[src/rtl/chunk_add_seq_if.sv]
// Bundle of the operand stream, result stream and external 4-bit adder
// signals for chunk_add_seq; the slave modport is the sequencer's view.
interface chunk_add_seq_if #(
  parameter int NUM_NIBBLES = 4
);
  localparam int W = 4 * NUM_NIBBLES;

  logic         in_valid;
  logic         in_ready;
  logic [W-1:0] in_a;
  logic [W-1:0] in_b;
  logic         in_cin;

  logic [3:0]   adder_a;
  logic [3:0]   adder_b;
  logic         adder_cin;
  logic [3:0]   adder_sum;
  logic         adder_cout;

  logic         out_valid;
  logic         out_ready;
  logic [W-1:0] out_sum;
  logic         out_cout;

  logic         busy;

  modport slave (
    input  in_valid, in_a, in_b, in_cin,
    input  adder_sum, adder_cout,
    input  out_ready,
    output in_ready,
    output adder_a, adder_b, adder_cin,
    output out_valid, out_sum, out_cout,
    output busy
  );

  modport master (
    output in_valid, in_a, in_b, in_cin,
    output adder_sum, adder_cout,
    output out_ready,
    input  in_ready,
    input  adder_a, adder_b, adder_cin,
    input  out_valid, out_sum, out_cout,
    input  busy
  );
endinterface

[src/rtl/chunk_add_seq.sv]
// Sequential W-bit adder that reuses one external 4-bit full adder,
// rippling the carry through one nibble per clock, LSB first.
module chunk_add_seq #(
  parameter int NUM_NIBBLES = 4
) (
  input  logic            clk,
  input  logic            reset_n,
  chunk_add_seq_if.slave  bus
);
  localparam int W     = 4 * NUM_NIBBLES;
  localparam int IDX_W = $clog2(NUM_NIBBLES);

  typedef enum logic [1:0] {
    IDLE,
    RUN,
    DONE
  } state_t;

  state_t           state;
  logic [IDX_W-1:0] idx;
  logic             carry;
  logic [W-1:0]     a_reg;
  logic [W-1:0]     b_reg;
  logic [W-1:0]     sum_reg;

  logic [3:0]       a_nib;
  logic [3:0]       b_nib;
  logic             in_run;
  logic             in_done;

  assign in_run  = (state == RUN);
  assign in_done = (state == DONE);

  // {idx,2'b00} is the bit offset 4*idx of the active nibble.
  assign a_nib = a_reg[{idx, 2'b00} +: 4];
  assign b_nib = b_reg[{idx, 2'b00} +: 4];

  assign bus.in_ready  = (state == IDLE);
  assign bus.busy      = (state != IDLE);
  assign bus.out_valid = in_done;

  assign bus.adder_a   = in_run ? a_nib : 4'h0;
  assign bus.adder_b   = in_run ? b_nib : 4'h0;
  assign bus.adder_cin = in_run & carry;

  assign bus.out_sum   = in_done ? sum_reg : '0;
  assign bus.out_cout  = in_done & carry;

  always_ff @(posedge clk or negedge reset_n) begin
    if (!reset_n) begin
      state   <= IDLE;
      idx     <= '0;
      carry   <= 1'b0;
      a_reg   <= '0;
      b_reg   <= '0;
      sum_reg <= '0;
    end else begin
      case (state)
        IDLE: begin
          if (bus.in_valid) begin
            a_reg   <= bus.in_a;
            b_reg   <= bus.in_b;
            carry   <= bus.in_cin;
            idx     <= '0;
            sum_reg <= '0;
            state   <= RUN;
          end
        end
        RUN: begin
          sum_reg[{idx, 2'b00} +: 4] <= bus.adder_sum;
          carry                      <= bus.adder_cout;
          // The last nibble parks idx so no extra capture can follow.
          if (idx == IDX_W'(NUM_NIBBLES - 1)) begin
            state <= DONE;
          end else begin
            idx <= idx + IDX_W'(1);
          end
        end
        DONE: begin
          if (bus.out_ready) begin
            state <= IDLE;
          end
        end
        default: begin
          state <= IDLE;
        end
      endcase
    end
  end
endmodule

[src/flat_wrapper.sv]
// flat-port wrapper written by rule: the top's interface ports become plain ports
module chunk_add_seq_flat 
#(
  parameter int NUM_NIBBLES = 4
)
  (clk, reset_n, bus_in_valid, bus_in_a, bus_in_b, bus_in_cin, bus_adder_sum, bus_adder_cout, bus_out_ready, bus_in_ready, bus_adder_a, bus_adder_b, bus_adder_cin, bus_out_valid, bus_out_sum, bus_out_cout, bus_busy);
  chunk_add_seq_if #(.NUM_NIBBLES(NUM_NIBBLES)) bus_i ();
  input  logic clk;
  input  logic reset_n;
  input wire logic [$bits(bus_i.in_valid)-1:0] bus_in_valid;
  input wire logic [$bits(bus_i.in_a)-1:0] bus_in_a;
  input wire logic [$bits(bus_i.in_b)-1:0] bus_in_b;
  input wire logic [$bits(bus_i.in_cin)-1:0] bus_in_cin;
  input wire logic [$bits(bus_i.adder_sum)-1:0] bus_adder_sum;
  input wire logic [$bits(bus_i.adder_cout)-1:0] bus_adder_cout;
  input wire logic [$bits(bus_i.out_ready)-1:0] bus_out_ready;
  output wire logic [$bits(bus_i.in_ready)-1:0] bus_in_ready;
  output wire logic [$bits(bus_i.adder_a)-1:0] bus_adder_a;
  output wire logic [$bits(bus_i.adder_b)-1:0] bus_adder_b;
  output wire logic [$bits(bus_i.adder_cin)-1:0] bus_adder_cin;
  output wire logic [$bits(bus_i.out_valid)-1:0] bus_out_valid;
  output wire logic [$bits(bus_i.out_sum)-1:0] bus_out_sum;
  output wire logic [$bits(bus_i.out_cout)-1:0] bus_out_cout;
  output wire logic [$bits(bus_i.busy)-1:0] bus_busy;
  assign bus_i.in_valid = bus_in_valid;
  assign bus_i.in_a = bus_in_a;
  assign bus_i.in_b = bus_in_b;
  assign bus_i.in_cin = bus_in_cin;
  assign bus_i.adder_sum = bus_adder_sum;
  assign bus_i.adder_cout = bus_adder_cout;
  assign bus_i.out_ready = bus_out_ready;
  assign bus_in_ready = bus_i.in_ready;
  assign bus_adder_a = bus_i.adder_a;
  assign bus_adder_b = bus_i.adder_b;
  assign bus_adder_cin = bus_i.adder_cin;
  assign bus_out_valid = bus_i.out_valid;
  assign bus_out_sum = bus_i.out_sum;
  assign bus_out_cout = bus_i.out_cout;
  assign bus_busy = bus_i.busy;
  chunk_add_seq #(.NUM_NIBBLES(NUM_NIBBLES)) u_core (.clk(clk), .reset_n(reset_n), .bus(bus_i));
endmodule
[config.mk]
export PLATFORM = asap7
export DESIGN_NAME = chunk_add_seq_flat
export DESIGN_NICKNAME = d
export VERILOG_FILES = /design/src/rtl/chunk_add_seq_if.sv /design/src/rtl/chunk_add_seq.sv /design/src/flat_wrapper.sv
export SDC_FILE = /design/constraint.sdc
export NUM_CORES = 1
export LEC_CHECK = 0
export BUFFER_PORTS_ARGS = -buffer_cell BUFx3_ASAP7_75t_R
export CAP_MARGIN = 30
export CORE_UTILIZATION = 55
export CORNER = WC
export CTS_BUF_LIST = BUFx8_ASAP7_75t_R BUFx16f_ASAP7_75t_R
export CTS_CLUSTER_DIAMETER = 50
export DETAILED_ROUTE_END_ITERATION = 8
export PLACE_DENSITY = 0.92
export SYNTH_ARGS = -nofsm -noshare
export SYNTH_HDL_FRONTEND = slang
export SYNTH_SLANG_ARGS = --single-unit
[constraint.sdc]
# times in ps, capacitances in fF
create_clock -name clk -period 437 [get_ports clk]
set_clock_uncertainty 10 [all_clocks]
set_input_delay 43.7 -clock clk [delete_from_list [all_inputs] [get_ports clk]]
set_output_delay 43.7 -clock clk [all_outputs]
set_load 1 [all_outputs]
==> impl_metrics.env, run 1 <==
export IMPL_status="finished, violations left"
export IMPL_violations="hold timing"
export IMPL_dieWidth_um=10.7
export IMPL_synth_comb_area_leader="simple AND/OR/NAND/NOR gates"
export IMPL_synth_fa_ha_area_share_pct=0
export IMPL_rsz0062_at_grt="false"
export IMPL_hold_viol=4
export IMPL_layout_drive_gt1_share_pct=37.9
export IMPL_startpoint_type="flip-flop"
export IMPL_synthSimpleGateAreaFrac_pct=21.3
export IMPL_cts_buffer_depth=2
export IMPL_overflow=0
export IMPL_layout_setup_ws_ps=8.70
export IMPL_grt_max_degree=54
export IMPL_vias_per_cell=6.35
export IMPL_die_h_um=10.7
export IMPL_cp_startpoint="u_core.state[1]"
export IMPL_worstSetupEndpointType="output pin"
export IMPL_htreeDepth=2
export IMPL_async_reset_ff_share_pct=100
export IMPL_drtPass1Iterations=4
export IMPL_coreArea_sq_um=75.1
export IMPL_fmax_mhz=2330
export IMPL_place_gp_congestion=0.575
export IMPL_clk_pin_slew_ps=25
export IMPL_switching_share_pct=37.2
export IMPL_synth_seq_cells=53
export IMPL_hpwlAfterDp_um=628
export IMPL_clk_latency_ps=69
export IMPL_synth_area_leaders="DFFASRHQNx1 (48%), AO21x1 (9.0%), NOR2x1 (6.9%)"
export IMPL_worst_slew_pin_slew_ps=262
export IMPL_clkSinkCount=53
export IMPL_grt_usage_pct=9.27
export IMPL_max_cap_viol_count=0
export IMPL_reg2reg_to="u_core.sum_reg[1]"
export IMPL_path_class="flip-flop to output pin"
export IMPL_arrival_ps=375
export IMPL_p_per_area_nw_per_um2=11600
export IMPL_area_growth_pct=27.3
export IMPL_rr_startpoint="u_core.state[0]"
export IMPL_fp_dieArea_sq_um=115
export IMPL_finalWirelength_um=848
export IMPL_first_iter_violations=59
export IMPL_cp_required_ps=383
export IMPL_synth_most_common_cell="DFFASRHQNx1"
export IMPL_cts_tree="done"
export IMPL_synthFlopType="DFFASRHQNx1"
export IMPL_max_slew_margin_pct=18.0
export IMPL_setup_viol=0
export IMPL_synthCells=292
export IMPL_multiInputGateArea_sq_um=17.7
export IMPL_root_buffer="BUFx8"
export IMPL_ff2ff_setup_slack_ps=59
export IMPL_drtAntennaViolNets=0
export IMPL_critPathMaxFanout=13
export IMPL_diodes=0
export IMPL_post_route_drc_count=0
export IMPL_grt_pass1_wl_mm=1.37
export IMPL_final_setup_tns_ps=0
export IMPL_synth_xor_area_share_pct=0
export IMPL_final_util_pct=71.0
export IMPL_port_buffers=70
export IMPL_numCtsBuffers=5
export IMPL_ios=71
export IMPL_hold_slack_ps=-0.243
export IMPL_finalMaxSlewViolations=0
export IMPL_nFillCells=384
export IMPL_finalCritPeriodShare_pct=98.0
export IMPL_p_int_uw=388
export IMPL_vias=3116
export IMPL_p_leak_uw=0.550
export IMPL_p_seq_share_pct=34.8
export IMPL_ys_types=26
export IMPL_reg2reg_depth=4
export IMPL_row_count=32
export IMPL_nets=468
export IMPL_synth_compound_area_share_pct=20.3
export IMPL_syn_area_sq_um=41.9
export IMPL_grt_pass1_vias=3033
export IMPL_peakVddDrop_uv=3920
export IMPL_synth_top_area_share_pct=47.9
export IMPL_final_min_clock_period_ps=428
export IMPL_min_path_type="input port to asynchronous set/reset pin"
export IMPL_register_area_sq_um=20.1
export IMPL_wl_per_cell_um=1.73
export IMPL_pwr_share_clk_pct=11.7
export IMPL_power_switching_uw=230
export IMPL_yosysSeqAreaShare_pct=47.9
export IMPL_synth_warnings=1
export IMPL_pre_cts_slack_ps=43.7
export IMPL_start_util_pct=55.8
export IMPL_synth_largest_area_cell="DFFASRHQNx1"
export IMPL_synth_common_cells="DFFASRHQNx1 (53), AO21x1 (43), NOR2x1 (33), INVx1 (30), NAND2x1 (18)"
export IMPL_combPwrFrac_pct=53.5
export IMPL_syn_avg_cell_area_sq_um=0.144
-- cell usage in the layout, fill, tap and decap left out, drive strengths merged --
cell and count:
INV 33, OA21 8, OR2 1, AO22 1, OR4 2, OR3 1
AND3 13, BUF 110, NAND2 20, DFFASRHQN 53, AO21 43, AO32 8
NAND3 1, OA31 3, OA211 16, AND2 17, AND5 8, TIEHI 53
NOR2 33, OAI21 3
-- metrics by stage --
stage	instances	instance area [sq um]	total power [uW]	hold WS, ps
after floorplan	344	44.2	496	5.45
after global placement	462	50.4	528	50.6
after detailed placement	462	50.4	536	51.0
after CTS	489	53.1	613	1.96
after global routing	491	53.4	642	1.71
final	491	53.4	618	-0.243
-- worst max path at each step --
stage / endpoint / slack, ps / depth (start not counted)
floorplan: bus_adder_a[2] / 91 / 4
finish: bus_out_sum[13] / 9 / 4
global placement: u_core.b_reg[7] / 56 / 4
detailed placement: u_core.sum_reg[1] / 44 / 4
global route: bus_out_sum[13] / 0.6 / 4
CTS: bus_adder_b[1] / 7 / 4
-- power by group through the flow --
| stage | Sequential (uW) | Clock [uW] | Combinational [uW] |
|---|---|---|---|
| after global routing | 218 | 75.5 | 348 |
| after floorplan | 213 | 0 | 283 |
| final | 215 | 72.3 | 331 |
| after CTS | 215 | 72.4 | 325 |
| after global placement | 217 | 0 | 311 |
| after detailed placement | 218 | 0 | 318 |
-- critical path: stages, from the launching register on --
cell	delay, ps
DFFASRHQNx1	115
INVx2	64
BUFx2	59
AND3x1	41
BUFx3	27
-- layout make-up --
type                            count  share of cell area (%)
Tie cell                           53                    4.34
Tap cell                           64                    3.50
Inverter                           31                    2.60
Multi-Input combinational cell    178                    33.1
Sequential cell                    53                    37.7
Clock buffer                        6                    1.97
Timing Repair Buffer              104                    16.6
Clock inverter                      2                   0.219
-- repair_timing --
action / in CTS / in global routing
gates resized for setup: 4 / 5
setup endpoints to repair: 17 / 15
setup buffers: 1 / 1
endpoints found under the hold margin: 17 / 0
gates cloned: 0 / 1
hold buffers: 18 / 0
pin swaps: 0 / 1
-- layer usage --
layer | vias to the layer above | wire (um) | global-route usage, %
M1 | 1189 | - | -
M2 | 1625 | 252 | 18.5
M3 | 261 | 443 | 20.5
M4 | 41 | 118 | 3.55
M5 | 0 | 35 | 2.68
M6 | 0 | 0 | 0
M7 | - | 0 | 0
-- cell families after synthesis --
| kind of cell | count (synthesis) |
|---|---|
| buffers and inverters | 61 |
| other | 1 |
| AOI/OAI and AO/OA | 82 |
| and+or+nand+nor | 95 |
| DFF | 53 |
(Power assumes the default switching activity.)
==> inputs of run 2 (changes only) <==
ABC_AREA = 1   (was unset)
SLEW_MARGIN = 20   (was unset)
==> run 2 against run 1 <==
- the run now ends clean
- synthesized cell count rose by 1.7%
- cell area rose by 3.7%
- worst hold slack improved by 3.7 ps
- register-to-register slack got worse by 17 ps
- power rose by 5.8%
- first-iteration DRC count rose by 15%
- routed wire length rose by 3.1%
- non-clock buffer count rose by 5
- cell count rose by 4.5%
- via count rose by 2.6%
- maximum frequency rose by 1.1%
- global-route usage rose by 0.36 points
- critical path type unchanged
- critical endpoint is now bus_adder_a[2]
- highest routed layer unchanged
==> impl_metrics.env, run 2 <==
export IMPL_critPathMaxFanout=9
export IMPL_grt_max_degree=54
export IMPL_place_gp_congestion=0.555
export IMPL_p_leak_uw=0.576
export IMPL_fmax_mhz=2360
export IMPL_clk_latency_ps=70
export IMPL_row_count=32
export IMPL_vias=3196
export IMPL_final_common_cell="BUFx3"
export IMPL_area_growth_pct=32.2
export IMPL_hold_viol=0
export IMPL_post_route_drc_count=0
export IMPL_clk_pin_slew_ps=29
export IMPL_grt_pass1_vias=3104
export IMPL_reg2reg_depth=5
export IMPL_final_setup_tns_ps=0
export IMPL_cp_required_ps=383
export IMPL_arrival_ps=370
export IMPL_finalCritPeriodShare_pct=97.0
export IMPL_yosysSeqAreaShare_pct=48.0
export IMPL_syn_avg_cell_area_sq_um=0.141
export IMPL_rsz0062_at_grt="false"
export IMPL_p_per_area_nw_per_um2=11800
export IMPL_drtPass1Iterations=3
export IMPL_synthFlopType="DFFASRHQNx1"
export IMPL_wl_per_cell_um=1.70
export IMPL_ys_types=22
export IMPL_fp_dieArea_sq_um=115
export IMPL_path_class="flip-flop to output pin"
export IMPL_synth_common_cells="DFFASRHQNx1 (53), INVx1 (44), AND3x1 (34), OAI21x1 (32), NAND2x1 (23)"
export IMPL_min_path_type="input port to flip-flop"
export IMPL_finalMaxSlewViolations=0
export IMPL_setup_viol=0
export IMPL_synth_warnings=1
export IMPL_peakVddDrop_uv=3850
export IMPL_root_buffer="BUFx8"
export IMPL_htreeDepth=2
export IMPL_nets=490
export IMPL_synth_top_area_share_pct=48.0
export IMPL_synth_seq_cells=53
export IMPL_async_reset_ff_share_pct=100
export IMPL_die_h_um=10.7
export IMPL_diodes=0
export IMPL_numCtsBuffers=5
export IMPL_worst_slew_pin_slew_ps=104
export IMPL_grt_usage_pct=9.63
export IMPL_cts_tree="done"
export IMPL_max_cap_viol_count=0
export IMPL_start_util_pct=55.7
export IMPL_max_slew_margin_pct=67.4
export IMPL_syn_area_sq_um=41.9
export IMPL_reg2reg_to="u_core.sum_reg[11]"
export IMPL_status="finished clean"
export IMPL_synth_most_common_cell="DFFASRHQNx1"
export IMPL_grt_pass1_wl_mm=1.42
export IMPL_drtAntennaViolNets=0
export IMPL_final_cell_mix="BUFx3 (76), DFFASRHQNx1 (53), TIEHIx1 (53)"
export IMPL_synthCells=297
export IMPL_clkSinkCount=53
export IMPL_final_min_clock_period_ps=424
export IMPL_pre_cts_slack_ps=57.4
export IMPL_vias_per_cell=6.23
export IMPL_coreArea_sq_um=75.1
export IMPL_hpwlAfterDp_um=663
export IMPL_port_buffers=70
export IMPL_overflow=0
export IMPL_ff2ff_setup_slack_ps=42
export IMPL_dieWidth_um=10.7
export IMPL_ios=71
export IMPL_worstSetupEndpointType="output pin"
export IMPL_first_iter_violations=68
export IMPL_crit_end="bus_adder_a[2]"
export IMPL_synth_largest_area_cell="DFFASRHQNx1"
export IMPL_synth_area_leaders="DFFASRHQNx1 (48%), OAI21x1 (8.9%), AND3x1 (7.1%)"
export IMPL_cts_buffer_depth=2
export IMPL_finalWirelength_um=874
export IMPL_cp_startpoint="u_core.idx[1]"
export IMPL_startpoint_type="flip-flop"
export IMPL_rr_startpoint="u_core.state[0]"
export IMPL_layout_drive_gt1_share_pct=31.6
export IMPL_layout_setup_ws_ps=13.3
[run 2: cell types whose count changed in the layout (fill, tap and decap cells not counted), moves of 9 or more]
cell and delta:
AND3x1 +22, INVx1 +12, OAI21x1 +29, OR3x1 +11, NOR2x1 -12, AND2x2 -16
OA21x2 +9, OA211x2 -16, AO21x1 -27
[run 2: power breakdown]
group          leakage (uW)  switching (uW)  total [uW]  internal [uW]
Sequential            0.124            36.3         223            186
Combinational         0.429             204         356            152
Clock                0.0223            36.6        74.8           38.2
Total                 0.576             276         654            377
[run 2: metal layers]
layer	wire length, um	vias up	track usage, %
M4	109	43	3.21
M3	460	263	21.2
M6	0	0	0
M5	44	0	3.56
M1	-	1216	-
M7	0	-	0
M2	259	1674	19.0
[run 2: cell type report]
type | count | area (sq um)
Clock buffer | 6 | 1.05
Clock inverter | 2 | 0.160
Fill cell | 371 | 19.8
Inverter | 47 | 2.16
Multi-Input combinational cell | 179 | 18.1
Sequential cell | 53 | 20.1
Tap cell | 64 | 1.87
Tie cell | 53 | 2.32
Timing Repair Buffer | 109 | 9.58
[run 2: repair_timing]
action	in CTS	in global routing
endpoints found under the setup margin	9	15
gates cloned	0	0
hold buffers	17	3
resized for setup	3	7
endpoints found under the hold margin	17	14
setup buffers	3	0
[run 2: worst max-delay path, stage by stage, from the launching register on]
cell         delay, ps
DFFASRHQNx1        104
BUFx3               41
NAND2x1             30
INVx3               37
AOI22x1             33
AOI21x1             19
BUFx3               33
[run 2: worst min-delay path by stage]
stage	from	end	slack, ps	depth (start not counted)
after floorplan	reset_n	u_core.a_reg[0]	5	0
after global placement	bus_in_a[15]	u_core.a_reg[15]	72	2
after detailed placement	bus_in_b[11]	u_core.b_reg[11]	72	2
after CTS	bus_adder_sum[2]	u_core.sum_reg[10]	3	3
after global routing	bus_adder_sum[2]	u_core.sum_reg[10]	2	3
final	bus_adder_sum[2]	u_core.sum_reg[10]	3	3
[run 2: logic make-up after synthesis]
kind of cell / after synthesis / share of synthesized area (%)
DFF: 53 / 48.0
and+or+nand+nor: 97 / 21.4
AOI/OAI and AO/OA: 82 / 21.7
other: 1 / 0.104
buffers and inverters: 64 / 8.77
[run 2: through the flow]
step | hold WS (ps) | cells | area (sq um) | power (uW) | util [%]
floorplan | 5.45 | 349 | 44.1 | 497 | -
global placement | 71.7 | 480 | 51.7 | 558 | 68.8
detailed placement | 72.1 | 480 | 51.7 | 565 | 68.8
CTS | 3.12 | 508 | 54.5 | 647 | 72.5
global route | 2.35 | 513 | 55.3 | 677 | 73.7
finish | 3.42 | 513 | 55.3 | 654 | 73.7
